==> config.mk <==
export PLATFORM = asap7
export DESIGN_NAME = vga_mode_ctrl_flat
export DESIGN_NICKNAME = d
export VERILOG_FILES = /design/src/rtl/vga_ctrl_pkg.sv /design/src/rtl/vga_mode_ctrl_if.sv /design/src/rtl/vga_mode_ctrl_sw_debounce.sv /design/src/rtl/vga_mode_ctrl.sv /design/src/flat_wrapper.sv
export SDC_FILE = /design/constraint.sdc
export NUM_CORES = 1
export LEC_CHECK = 0
export ABC_AREA = 1
export BUFFER_PORTS_ARGS = -buffer_cell BUFx2_ASAP7_75t_R
export CORE_MARGIN = 1
export CORE_UTILIZATION = 50
export CORNER = TC
export DETAILED_ROUTE_END_ITERATION = 10
export PLACE_DENSITY = 0.68
export SYNTH_ARGS = -nofsm -noshare
export SYNTH_HDL_FRONTEND = slang
export SYNTH_SLANG_ARGS = --single-unit
==> constraint.sdc <==
# times in ps, capacitances in fF
create_clock -name clk -period 267 [get_ports clk]
set_clock_uncertainty 10 [all_clocks]
set_input_delay 26.7 -clock clk [delete_from_list [all_inputs] [get_ports clk]]
set_output_delay 26.7 -clock clk [all_outputs]
set_load 1 [all_outputs]
==> src/rtl/vga_ctrl_pkg.sv <==
// Shared types and widths for the VGA resolution-switch controller.
package vga_ctrl_pkg;

    typedef enum logic [1:0] {
        IDLE       = 2'd0,
        WAIT_FRAME = 2'd1,
        RESET_TG   = 2'd2,
        SETTLE     = 2'd3
    } state_e;

    localparam logic MODE_640_480 = 1'b0;
    localparam logic MODE_800_600 = 1'b1;

    localparam int unsigned DB_CNT_W  = 16;
    localparam int unsigned RST_CNT_W = 4;
    localparam int unsigned FRM_CNT_W = 4;
    localparam int unsigned TMO_CNT_W = 20;

endpackage

==> src/rtl/vga_mode_ctrl_if.sv <==
// Board-side / timing-generator-side signals of the mode controller.
interface vga_mode_ctrl_if;
    logic sw;
    logic frame_end;
    logic mode_sel;
    logic tg_rst_n;
    logic blank;
    logic busy;
    logic timeout_err;

    modport master (
        output sw,
        output frame_end,
        input  mode_sel,
        input  tg_rst_n,
        input  blank,
        input  busy,
        input  timeout_err
    );

    modport slave (
        input  sw,
        input  frame_end,
        output mode_sel,
        output tg_rst_n,
        output blank,
        output busy,
        output timeout_err
    );
endinterface

==> src/rtl/vga_mode_ctrl_sw_debounce.sv <==
// Two-flop synchronizer and stable-count debouncer for the mode switch.
module sw_debounce
    import vga_ctrl_pkg::*;
#(
    parameter logic [DB_CNT_W-1:0] DEBOUNCE_CYCLES = 16'd50000
) (
    input  logic clk,
    input  logic rst_n,
    input  logic sw,
    output logic sw_db
);

    localparam logic [DB_CNT_W-1:0] DB_LAST = DEBOUNCE_CYCLES - DB_CNT_W'(1);

    logic                sw_meta;
    logic                sw_s;
    logic [DB_CNT_W-1:0] db_cnt;

    // Counter only runs while the synchronized input disagrees with sw_db.
    always_ff @(posedge clk) begin
        if (!rst_n) begin
            sw_meta <= 1'b0;
            sw_s    <= 1'b0;
            sw_db   <= 1'b0;
            db_cnt  <= '0;
        end else begin
            sw_meta <= sw;
            sw_s    <= sw_meta;
            if (sw_s == sw_db) begin
                db_cnt <= '0;
            end else if (db_cnt >= DB_LAST) begin
                sw_db  <= sw_s;
                db_cnt <= '0;
            end else begin
                db_cnt <= db_cnt + DB_CNT_W'(1);
            end
        end
    end

endmodule

==> src/rtl/vga_mode_ctrl.sv <==
// Sequences blanked, reset-guarded switching of the VGA timing set on a
// frame boundary after the user switch has debounced.
module vga_mode_ctrl
    import vga_ctrl_pkg::*;
#(
    parameter logic [DB_CNT_W-1:0]  DEBOUNCE_CYCLES = 16'd50000,
    parameter logic [RST_CNT_W-1:0] RST_CYCLES      = 4'd4,
    parameter logic [FRM_CNT_W-1:0] SETTLE_FRAMES   = 4'd2,
    parameter logic [TMO_CNT_W-1:0] FRAME_TIMEOUT   = 20'd1000000
) (
    input  logic             clk,
    input  logic             rst_n,
    vga_mode_ctrl_if.slave   ctrl
);

    localparam logic [RST_CNT_W-1:0] RST_LAST = RST_CYCLES - RST_CNT_W'(1);
    localparam logic [FRM_CNT_W-1:0] FRM_LAST = SETTLE_FRAMES - FRM_CNT_W'(1);
    localparam logic [TMO_CNT_W-1:0] TMO_LAST = FRAME_TIMEOUT - TMO_CNT_W'(1);

    logic sw_db;

    sw_debounce #(
        .DEBOUNCE_CYCLES(DEBOUNCE_CYCLES)
    ) u_sw_debounce (
        .clk   (clk),
        .rst_n (rst_n),
        .sw    (ctrl.sw),
        .sw_db (sw_db)
    );

    state_e                 state_q, state_d;
    logic                   mode_q, mode_d;
    logic                   tg_rst_n_q, tg_rst_n_d;
    logic                   blank_q, blank_d;
    logic                   busy_q, busy_d;
    logic                   tmo_err_q, tmo_err_d;
    logic [TMO_CNT_W-1:0]   tmo_cnt_q, tmo_cnt_d;
    logic [RST_CNT_W-1:0]   rst_cnt_q, rst_cnt_d;
    logic [FRM_CNT_W-1:0]   frm_cnt_q, frm_cnt_d;

    // State and registered outputs; reset lands in SETTLE so power-up is blanked.
    always_ff @(posedge clk) begin
        if (!rst_n) begin
            state_q    <= SETTLE;
            mode_q     <= MODE_640_480;
            tg_rst_n_q <= 1'b1;
            blank_q    <= 1'b1;
            busy_q     <= 1'b1;
            tmo_err_q  <= 1'b0;
            tmo_cnt_q  <= '0;
            rst_cnt_q  <= '0;
            frm_cnt_q  <= '0;
        end else begin
            state_q    <= state_d;
            mode_q     <= mode_d;
            tg_rst_n_q <= tg_rst_n_d;
            blank_q    <= blank_d;
            busy_q     <= busy_d;
            tmo_err_q  <= tmo_err_d;
            tmo_cnt_q  <= tmo_cnt_d;
            rst_cnt_q  <= rst_cnt_d;
            frm_cnt_q  <= frm_cnt_d;
        end
    end

    // Next-state and next-output logic; outputs are computed one edge ahead.
    always_comb begin
        state_d    = state_q;
        mode_d     = mode_q;
        tg_rst_n_d = tg_rst_n_q;
        blank_d    = blank_q;
        busy_d     = busy_q;
        tmo_err_d  = 1'b0;
        tmo_cnt_d  = tmo_cnt_q;
        rst_cnt_d  = rst_cnt_q;
        frm_cnt_d  = frm_cnt_q;

        unique case (state_q)
            IDLE: begin
                tg_rst_n_d = 1'b1;
                blank_d    = 1'b0;
                busy_d     = 1'b0;
                if (sw_db != mode_q) begin
                    state_d   = WAIT_FRAME;
                    busy_d    = 1'b1;
                    tmo_cnt_d = '0;
                end
            end

            WAIT_FRAME: begin
                // A request withdrawn before the boundary wins over frame_end.
                if (sw_db == mode_q) begin
                    state_d = IDLE;
                    busy_d  = 1'b0;
                end else if (ctrl.frame_end || (tmo_cnt_q >= TMO_LAST)) begin
                    state_d    = RESET_TG;
                    mode_d     = sw_db;
                    tg_rst_n_d = 1'b0;
                    blank_d    = 1'b1;
                    rst_cnt_d  = '0;
                    tmo_err_d  = !ctrl.frame_end;
                end else begin
                    tmo_cnt_d = tmo_cnt_q + TMO_CNT_W'(1);
                end
            end

            RESET_TG: begin
                if (rst_cnt_q >= RST_LAST) begin
                    state_d    = SETTLE;
                    tg_rst_n_d = 1'b1;
                    frm_cnt_d  = '0;
                end else begin
                    rst_cnt_d = rst_cnt_q + RST_CNT_W'(1);
                end
            end

            SETTLE: begin
                if (ctrl.frame_end) begin
                    if (frm_cnt_q >= FRM_LAST) begin
                        state_d = IDLE;
                        blank_d = 1'b0;
                        busy_d  = 1'b0;
                    end else begin
                        frm_cnt_d = frm_cnt_q + FRM_CNT_W'(1);
                    end
                end
            end

            default: state_d = SETTLE;
        endcase
    end

    assign ctrl.mode_sel    = mode_q;
    assign ctrl.tg_rst_n    = tg_rst_n_q;
    assign ctrl.blank       = blank_q;
    assign ctrl.busy        = busy_q;
    assign ctrl.timeout_err = tmo_err_q;

endmodule

==> src/flat_wrapper.sv <==
// flat-port wrapper written by rule: the top's interface ports become plain ports
module vga_mode_ctrl_flat import vga_ctrl_pkg::*;
#(
    parameter logic [DB_CNT_W-1:0]  DEBOUNCE_CYCLES = 16'd50000,
    parameter logic [RST_CNT_W-1:0] RST_CYCLES      = 4'd4,
    parameter logic [FRM_CNT_W-1:0] SETTLE_FRAMES   = 4'd2,
    parameter logic [TMO_CNT_W-1:0] FRAME_TIMEOUT   = 20'd1000000
)
  (clk, rst_n, ctrl_sw, ctrl_frame_end, ctrl_mode_sel, ctrl_tg_rst_n, ctrl_blank, ctrl_busy, ctrl_timeout_err);
  vga_mode_ctrl_if ctrl_i ();
  input  logic clk;
  input  logic rst_n;
  input wire logic [$bits(ctrl_i.sw)-1:0] ctrl_sw;
  input wire logic [$bits(ctrl_i.frame_end)-1:0] ctrl_frame_end;
  output wire logic [$bits(ctrl_i.mode_sel)-1:0] ctrl_mode_sel;
  output wire logic [$bits(ctrl_i.tg_rst_n)-1:0] ctrl_tg_rst_n;
  output wire logic [$bits(ctrl_i.blank)-1:0] ctrl_blank;
  output wire logic [$bits(ctrl_i.busy)-1:0] ctrl_busy;
  output wire logic [$bits(ctrl_i.timeout_err)-1:0] ctrl_timeout_err;
  assign ctrl_i.sw = ctrl_sw;
  assign ctrl_i.frame_end = ctrl_frame_end;
  assign ctrl_mode_sel = ctrl_i.mode_sel;
  assign ctrl_tg_rst_n = ctrl_i.tg_rst_n;
  assign ctrl_blank = ctrl_i.blank;
  assign ctrl_busy = ctrl_i.busy;
  assign ctrl_timeout_err = ctrl_i.timeout_err;
  vga_mode_ctrl #(.DEBOUNCE_CYCLES(DEBOUNCE_CYCLES), .RST_CYCLES(RST_CYCLES), .SETTLE_FRAMES(SETTLE_FRAMES), .FRAME_TIMEOUT(FRAME_TIMEOUT)) u_core (.clk(clk), .rst_n(rst_n), .ctrl(ctrl_i));
endmodule
# == After elaboration in Yosys (flattened, before gate mapping) ==
# Cells that the tools add are included.
# word_totals
ff_bits,54
in_bits,4
out_inout_bits,5
wordCells,93
# classes
n_addsub,4
magnitude_cmp,4
n_eq_ne,17
muxes,31
bitwise,5
reduce_logical,19
# ops
op,n
two-way mux 20 bit,3
one-hot mux 20 bit (2 select lines),1
two-way mux 4 bit,6
adder 20 x 1 -> 20 bit (second input constant),1
greater-or-equal comparator 20 bit (second input constant),1
AND reduction 4 bit,5
adder 16 x 1 -> 16 bit (second input constant),1
greater-or-equal comparator 16 bit (second input constant),1
one-hot mux 4 bit (2 select lines),2
two-way mux 2 bit,6
!= test 2 x 1 -> 1 bit (second input constant),5
!= test 2 bit (second input constant),5
AND reduction 5 bit,2
two-way mux 1 bit,9
one-hot mux 1 bit (3 select lines),3
adder 4 x 1 -> 4 bit (second input constant),2
one-hot mux 2 bit (4 select lines),1
nonzero test 2 bit,3
nonzero test 3 bit,2
NOT 1 bit,5
equality test 2 bit (second input constant),2
greater-or-equal comparator 4 x 1 -> 1 bit (second input constant),1
greater-or-equal comparator 4 x 2 -> 1 bit (second input constant),1
OR reduction 4 bit,1
10 further kinds,11

# == Logic depth before layout (Yosys ltp) ==
# Gate-level depths: netlist of the first run.
# depth
ltp_word,5
depth_mapped,11
ltp_nobuf,10

# == Modules after synthesis ==
# A second synthesis of the first run with hierarchy kept.
# unflattened
hier_cells,384
area_unflattened_um2,49.076
# by_module_without_submodules
module,n_inst,cells_per_inst,area_each_um2,seq_area_each_um2
vga_mode_ctrl,1,279,34.044,10.206
sw_debounce,1,105,15.032,5.540

# == Least setup slack after synthesis of the first run ==
# No wires, ideal clock.
# synth_timing
kind,flip-flop to flip-flop
start,register u_core.tmo_cnt_q[8]
end,register u_core.tmo_cnt_q[14]
setup_ps,21.5
t_arrival_ps,276.3
required_ps,235.5
path_slack_ps,-40.8
path_stages_with_launch,11
n_path_buf,1
period_less_slack_ps,307.8
cell_sequence,DFFHQNx1 > INVx1 > NOR2x1 > NAND2x1 > NAND2x1 > AOI21x1 > OAI21x1 > AOI21x1 > BUFx16f > NAND3x1 > AOI21x1
# synth_between
elab_chain_len,4
word_cells_on_any_way,8
cone_classes,add/sub: 1; order compare: 1; eq/ne: 1; mux: 3; reduce/logical: 2
# synth_lines
element,line,text
"start, declared",vga_mode_ctrl.sv:37,"logic [TMO_CNT_W-1:0] tmo_cnt_q, tmo_cnt_d;"
"start signal, assigned",vga_mode_ctrl.sv:60,tmo_cnt_q <= tmo_cnt_d;
adder 20 x 1 -> 20 bit or greater-or-equal comparator 20 bit (tied branches),"vga_mode_ctrl.sv:103, vga_mode_ctrl.sv:95",
two-way mux 20 bit or logical OR 1 bit (tied branches),vga_mode_ctrl.sv:95,end else if (ctrl.frame_end || (tmo_cnt_q >= TMO_LAST)) begin
two-way mux 20 bit or != test 2 bit (tied branches),--,
one-hot mux 20 bit (2 select lines) or AND reduction 4 bit (tied branches),--,
# Several ways; a longest one is shown, not always the timed one. The select of a mux whose other input is x is not followed.
# A chain may end at the register's enable or synchronous reset.

# == Worst setup path in the final report of the first run ==
# layout_timing
start,register u_core.tmo_cnt_q[8]
end,register u_core.tmo_cnt_q[6]
# layout_between
elab_chain_len,4
# layout_lines
element,line
greater-or-equal comparator 20 bit,vga_mode_ctrl.sv:95
logical OR 1 bit,vga_mode_ctrl.sv:95
!= test 2 bit (no line),--
AND reduction 4 bit (no line),--
# Every way passes these cells.

==> impl_summary.md, run 1 <==
Status
The run finished, with violations left. The final reports fail on negative setup slack.

Detailed routing
In this run, the number of DRC markers left after iteration 0 of detailed routing was 26. The wire length per cell is approximately 1.4 um. The final layout contains routed wiring with a total length of 700 um. The number of search-and-repair iterations in the first detailed-routing pass is 3. The post-route antenna net violation count is 0. For this run, design rule violations remaining after detail routing come to 0. The total via count in the routed design is 2951. In the routed layout, each cell is associated on average with a via count of 5.76.

Critical path
For the worst setup path, the data arrival time is about 330 ps. The startpoint identified for the worst register-to-register timing path is u_core.tmo_cnt_q[8]. The signal on the critical path passes through INVx2 -> NOR2x1 -> NAND2x1 -> NAND2x1 -> AOI21x1 -> OAI21x1 -> AOI21x1 -> BUFx6f -> BUFx6f -> NAND3x1 -> AOI21x1. The worst-path maximum fanout is 6.

At the worst endpoint, the required time is 305 ps. Grouping stages by cell kind, the critical path spends the most delay in flip-flops. The category of the worst setup path capture point is a register. For flop-to-flop paths, the worst setup slack is -27 ps. STA classifies the critical path startpoint as a register. The maximum single-stage delay on the critical path is between 70 and 80 ps. The largest individual stage delay along the critical path comes from the cell DFFHQNx1. The critical setup path kind is reg -> reg. The endpoint identified for the worst register-to-register timing path is u_core.tmo_cnt_q[6]. The cell depth of the worst flop-to-flop path is 11. The most numerous cell type found on the critical path is AOI21x1.

Together, buffers and inverters on the worst path number 3.

Global routing
For this run, the total global-route usage over all layers was measured as 6.77%. The remaining global-route overflow is 0. The via count of the first global-routing pass is 2902.

The first global-routing pass estimated 1230 um of wire. Entering global routing, the biggest net connects 20 pins.

Synthesis
The leading cell type by number of instances after synthesis is DFFHQNx1. The fraction of registers with async set or reset after synthesis is 0%. In the post-synthesis netlist, the biggest area contributors are DFFHQNx1 (34%), NAND2x1 (10%), NOR2x1 (9.2%), AOI21x1 (8.8%), INVx1 (5.0%). The number of nets handed over by synthesis was 375.

The share of synthesized area in the top cell type comes to 34.0%. The synthesized netlist contains 29 unique library cells. The synthesized area per cell is 0.125 um2. For this run, the number of Yosys warnings is 1.

Summing every instance area after synthesis gives 46.4 um2. Sequential elements use 34.0% of the synthesized area. The most used flip-flop cell after synthesis is DFFHQNx1.

In the synthesized netlist, the number of instances is approximately 370. Sorting the synthesized cells by how often they occur yields DFFHQNx1 (54), INVx1 (53), NAND2x1 (53). The number of storage elements in the synthesis netlist is 54. The leading area contributor after synthesis is DFFHQNx1.

Layout
At the end of the flow the core is filled with cells to 61.5%. The count of fill cells added during filler insertion is 521. Summing all multi-input logic gate instances after layout gives 27.4 um2. The antenna diode count is 0. The layout overhead on the synthesized area is 19.8%. After routing the design area is 55.5 um2. For this run, the post-layout net count is approximately 450.

The post-route netlist has 31.4% of its cells at a drive strength greater than 1. Across the whole layout, storage elements account for 15.7 um2.

Run
The total of max-cap violations is 0.

Timing
The highest clock rate is 3410 MHz. Setup violations remaining at the end of the flow were counted as 28. After layout, the worst setup slack is -26.6 ps.

Setup repair after global routing could not meet its margin everywhere. At the pin with the least slew margin, the transition time is ~70 ps. The fraction of the cycle the final worst path needs is 110%.

The headroom to the max-slew limit is about four fifths. The count of final max-slew check failures is 0. The final hold violation count is 0. The smallest clock period supported by the final layout is computed as roughly 290 ps.

Clock tree
The total number of clock tree sinks is 54. The H-tree was split into 2 levels. The clock passes through at most 2 buffers. In this run the clock root is driven by a BUFx2. The number of clock buffers added by TritonCTS is 5. The later-pin clock latency in the skew report is 61 ps. The TritonCTS clock tree is done. The clock-pin slew on the worst setup and hold paths is 50 ps.

Floorplan
The die height is 11.6 um. In this run the core area contains 35 standard-cell rows. The placeable core area is 90.3 um2.

The count of pins on the block boundary is 9. The starting utilization of the core area is 51.3%. The die covers 135 um2. The width of the die is around 12 um.

Power
The power per standard cell area is 10300 nW/um2. The clock group share of total power is 25.5%. The combinational share of power is a little over a quarter.

The share of total power dissipated in sequential elements is 47.7%. The leakage power is about 55 nW. The switching power is 0.183 mW. Across the VDD grid, the largest voltage drop is 0.00552 V.

The total internal power is just under 0.4 mW. The switching power as a share of total power is 31.9%.

Min path
The number of instances on the worst hold path is 5. In this run the worst hold path is classified as in -> reg. The startpoint of the tightest hold check path is ctrl_frame_end. The worst hold path terminates at u_core.ctrl.timeout_err.

Placed design
The last weighted congestion value of the routability-driven placer is between 0.5 and 0.6. Once placement finished, the instance area stood at 52.6 um2. The placed wire-length estimate after detailed placement is around 550 um. The number of I/O port buffers is 8.
[metrics by stage]
stage | TNS, ps | hold WS (ps) | worst slack [ps] | instances | power, mW
2_1_floorplan | -846 | 22.7 | -37.3 | 371 | 0.415
3_3_place_gp | -232 | 39.3 | -14.5 | 491 | 0.435
3_5_place_dp | -331 | 39.7 | -18.0 | 491 | 0.437
4_1_cts | -411 | 9.24 | -21.6 | 510 | 0.577
5_1_grt | -836 | 4.66 | -39.6 | 512 | 0.593
6_report | -502 | 9.08 | -26.6 | 512 | 0.573
[metal layers]
layer  share of wire (%)  track usage [%]  wire (um)  vias up
M4                   3.1             1.57         22       11
M3                    51             14.0        354       37
M1                     -                -          -     1306
M6                     0                0          0        0
M2                    44             15.8        309     1597
M7                     0                0          0        -
M5                   1.9             1.50         13        0
[power groups by stage]
stage | sequential [mW] | combinational [mW] | clock [mW]
CTS | 0.274 | 0.154 | 0.149
finish | 0.273 | 0.154 | 0.146
global route | 0.275 | 0.162 | 0.157
floorplan | 0.285 | 0.130 | 0
global placement | 0.285 | 0.150 | 0
detailed placement | 0.285 | 0.152 | 0
[flip-flops by register name, summed over array words and instances (netlist names)]
register	cells
u_core.rst_cnt_q	4
u_core.frm_cnt_q	4
u_core.ctrl.busy	1
u_core.tmo_cnt_q	20
u_core.u_sw_debounce.sw_db	1
u_core.ctrl.tg_rst_n	1
u_core.u_sw_debounce.db_cnt	16
u_core.ctrl.timeout_err	1
u_core.state_q	2
u_core.u_sw_debounce.sw_meta	1
u_core.ctrl.mode_sel	1
u_core.ctrl.blank	1
u_core.u_sw_debounce.sw_s	1
[kinds of logic (layout without fill, tap and decap cells)]
family	count (synthesis)	after routing	share of synthesized area, %
AOI/OAI and AO/OA	78	78	18.4
xor gates and xnor gates	17	17	5.88
buffers and inverters	65	136	8.71
DFF	54	54	34.0
and+or+nand+nor	157	157	33.1
[worst max-delay path by stage]
stage	startpoint	to	slack, ps	cells past startpoint
floorplan	u_core.tmo_cnt_q[8]	u_core.tmo_cnt_q[10]	-37	10
global placement	u_core.tmo_cnt_q[9]	u_core.tmo_cnt_q[14]	-15	10
detailed placement	u_core.tmo_cnt_q[9]	u_core.tmo_cnt_q[14]	-18	10
CTS	u_core.tmo_cnt_q[9]	u_core.tmo_cnt_q[14]	-22	10
global route	u_core.tmo_cnt_q[8]	u_core.tmo_cnt_q[6]	-40	11
finish	u_core.tmo_cnt_q[8]	u_core.tmo_cnt_q[6]	-27	11
[what timing repair did]
action / 4_1_cts / 5_1_grt
endpoints found under the hold margin: 5 / 0
setup endpoints to repair: 29 / 40
hold buffers: 8 / 0
pin swaps: 6 / 5
setup buffers: 4 / 2
gates resized for setup: 16 / 8
[final cells by class]
class | count | area share, %
clock buffers | 7 | 1.65
clock inverters | 1 | 0.210
inverters | 55 | 4.59
multi-input cells | 252 | 49.4
flip-flops and latches | 54 | 28.3
well taps | 70 | 3.67
repair buffers | 73 | 12.1
[placed cells by master (no fill, tap or decap), types with 12 or more instances in the layout]
master / n
DFFHQNx1: 54
INVx1: 51
NAND2x1: 50
NOR2x1: 48
BUFx3: 47
AOI21x1: 35
BUFx2: 21
AO21x1: 17
AND3x1: 15
OAI21x1: 14
XOR2x2: 12
[worst register-to-register path, stage by stage (launching register included)]
cell	delay (ps)
DFFHQNx1	77
INVx2	17
NOR2x1	13
NAND2x1	15
NAND2x1	13
AOI21x1	16
OAI21x1	18
AOI21x1	23
BUFx6f	28
BUFx6f	25
NAND3x1	13
AOI21x1	14
(Power assumes the default switching activity.)
==> inputs of run 2 (changes only) <==
- CORE_UTILIZATION: 50 -> 34
- CTS_BUF_LIST: not set -> BUFx8_ASAP7_75t_R
- PLACE_DENSITY: 0.68 -> 0.5
==> run 2 against run 1 <==
Against the previous run:
- the run still ends with negative setup slack unresolved
- register-to-register slack improved by 16 ps
- final cell count grew 3.5%
- die area is 38% higher
- via count increased by 1.1%
- setup slack improved by 16 ps
- clock power increased by 3%
- sequential cell count unchanged
- non-clock buffer count is 4 higher
- sequential share of layout area down 0.70 points
- sequential power hardly changed
- count of clock-buffer cells in the layout shrank 2
- worst hold slack better by 2.4 ps
==> impl_summary.md, run 2 (synthesis results as in run 1) <==
Layout
The number of flip-flops under the largest register name is 20 (unchanged). The antenna diode count is 0 (unchanged). The final net count is 449 (+0.90%). In the layout the commonest cells are DFFHQNx1 (54), BUFx3 (53), INVx1 (51). The storage element area came to 15.7 um2 (unchanged).

The largest registers in the layout are u_core.tmo_cnt_q: 20 flops, u_core.u_sw_debounce.db_cnt: 16 flops. u_core.tmo_cnt_q holds more flip-flops than any other register. The count of fill cells added during filler insertion is 710 (+36%). The fraction of layout cells with a size suffix above 1 came to 33.0% (+1.5 points). The combined area of the multi-input logic cells is 27.8 um2 (+1.3%). The layout overhead on the synthesized area is 22.9%. The library cell used most frequently in the layout, excluding fill and tap cells, is DFFHQNx1.

Timing
The worst setup slack after layout is -10.4 ps (+16.2 ps). The final critical delay including setup and external delays is 277 ps (-16.2 ps). Setup repair after global routing could not meet its margin everywhere.

The actual transition at the worst max-transition pin is 63.5 ps (-6.23 ps). The fraction of the cycle the final worst path needs was 104% (-6.1 points). The final hold violation count is 0 (unchanged). The count of endpoints failing setup in the final report came to 17 (-39%).

The highest clock rate was 3600 MHz (+5.8%). The headroom to the max-slew limit is 80.2% (+1.9 points). The count of final max-slew check failures was 0 (unchanged).

Critical path
The category of the worst setup path capture point is a register. The minimum setup slack among reg-to-reg paths came to -10 ps (+16 ps). The critical path depth was 9 (-2).

The dominant delay contributor by cell family on the critical path is simple AND/OR/NAND/NOR gates. The critical setup path kind is reg -> reg. The critical path goes through NOR2x1 -> NOR2x1 -> NAND2x1 -> AOI21x1 -> OAI21x1 -> AOI21x1 -> BUFx6f -> OR2x4 -> AOI21x1. The cell occurring most often along the worst timing path is AOI21x1. The number of buffers and inverters on the critical path is 1 (-2). The worst-path maximum fanout is 7 (+1). The arrival time at the worst endpoint is 305 ps (-27 ps).

The cell depth of the worst flop-to-flop path is 9 (-2). The worst setup path is launched from a register. The maximum single-stage delay on the critical path is 69 ps (-8 ps).

The worst reg2reg path endpoint is u_core.tmo_cnt_q[12]. The critical register-to-register path startpoint is u_core.tmo_cnt_q[9]. The data required time of the critical path is 295 ps (-10 ps). The slowest stage of the critical path belongs to the cell DFFHQNx1.

The critical path ends at u_core.tmo_cnt_q[12]. In this run the worst setup path begins at u_core.tmo_cnt_q[9].

Min path
The type of the most critical hold path is in -> reg.

Detailed routing
The wire length per cell is 1.43 um (+4.3%). The wire length after detailed routing is 756 um (+8.0%). The via density per instance is 5.63 (-2.3%). The total via count in the routed design is 2983 (+1.1%).

The number of DRC violations after detailed-routing iteration 0 came to 29 (+12%). The DRC violations left is 0 (unchanged). The post-route antenna net violation count is 0 (unchanged). The number of search-and-repair iterations in the first detailed-routing pass is 4 (+1).

Power
The power per standard cell area came to 10200 nW/um2 (-1.0%). The leakage power came to 57.1 nW (+4.1%). The overall power of the completed layout was 0.582 mW (+1.5%). The peak supply drop came to 0.00329 V (-40%).

Placed design
The placed wire-length estimate after detailed placement is 564 um (+2.9%). The number of I/O port buffers was 8 (unchanged). The last weighted congestion value of the routability-driven placer was 0.515 (-1.1%).

The worst slack after detailed placement is -19.0 ps (-1.02 ps).

Clock tree
The CTS buffer count came to 5 (unchanged). The later-pin clock latency in the skew report is 52 ps (-10 ps). Clock tree synthesis selected as its root buffer the cell BUFx8. The H-tree depth is 2 (unchanged). The number of buffers on the longest clock path was 2 (unchanged). The total number of clock tree sinks is 54 (unchanged). The clock-pin slew on the worst setup and hold paths is 20 ps (-30 ps). TritonCTS built the clock tree.

Status
The final reports fail on negative setup slack. The flow ran to the end, but the final reports show violations.

Floorplan
The placement row count is 42 (+20%). The full die area is 187 um2 (+38%). The die height is 13.7 um (+18%).

The starting utilization of the core area came to 35.2% (-16 points). The placeable core area is 132 um2 (+46%). The count of pins on the block boundary is 9 (unchanged). The width of the die is 13.7 um (+18%).

Run
The total of max-cap violations was 0 (unchanged).

Global routing
The remaining global-route overflow is 0 (unchanged). The first-pass GRT wire length is 1280 um (+4.2%). The via count of the first global-routing pass came to 2861 (-1.4%).

The global-route usage over all layers came to 5.47% (-1.3 points). The largest net degree at the start of global routing came to 20 (unchanged).
==> run 2: routing by layer <==
metal	global-route usage [%]	wire length (um)	up-vias
M6	0	0	0
M4	1.85	29	9
M1	-	-	1314
M7	0	0	-
M5	1.41	11	0
M3	10.5	358	54
M2	13.0	356	1606
==> run 2: power breakdown <==
part,internal [mW],switching [mW]
sequential,0.263,0.0111
combinational,0.0630,0.0932
clock,0.0684,0.0829
total,0.395,0.187
==> run 2: timing repair <==
action                     in CTS  in global routing
setup buffers                   3                  5
setup endpoints to repair      22                 41
cloned                          0                  1
gates resized for setup        15                 11
hold endpoints to repair        4                  0
pin swaps                       4                 10
hold buffers                    4                  0
==> run 2: layout make-up <==
type                            instances  area share (%)
Tap cell                               84            4.30
Clock buffer                            5            1.54
Clock inverter                          3           0.358
Sequential cell                        54            27.6
Multi-Input combinational cell        252            48.8
Inverter                               55            4.53
Timing Repair Buffer                   77            12.8
==> run 2: worst min-delay path by stage <==
stage	end	start	depth (start not counted)	slack [ps]
floorplan	u_core.u_sw_debounce.sw_meta	ctrl_sw	1	23
global placement	u_core.u_sw_debounce.sw_s	u_core.u_sw_debounce.sw_meta	1	39
detailed placement	u_core.u_sw_debounce.sw_s	u_core.u_sw_debounce.sw_meta	1	39
CTS	u_core.tmo_cnt_q[0]	rst_n	4	11
global route	u_core.u_sw_debounce.sw_db	rst_n	4	11
finish	u_core.ctrl.timeout_err	ctrl_frame_end	4	12
==> run 2: metrics by stage <==
step / hold WS (ps) / setup TNS, ps / util [%] / cells / cell area, um2
2_1_floorplan: 22.7 / -846 / - / 371 / 46.9
3_3_place_gp: 39.3 / -246 / 40.7 / 509 / 53.6
3_5_place_dp: 39.2 / -318 / 40.7 / 509 / 53.6
4_1_cts: 10.8 / -144 / 42.5 / 524 / 56.0
5_1_grt: 10.9 / -283 / 43.3 / 530 / 57.0
6_report: 11.5 / -107 / 43.3 / 530 / 57.0
==> run 2: worst reg2reg max path, stage by stage (launching register included) <==
cell      delay (ps)
DFFHQNx1          69
NOR2x1            24
NOR2x1            16
NAND2x1           17
AOI21x1           12
OAI21x1           20
AOI21x1           19
BUFx6f            29
OR2x4             36
AOI21x1           12
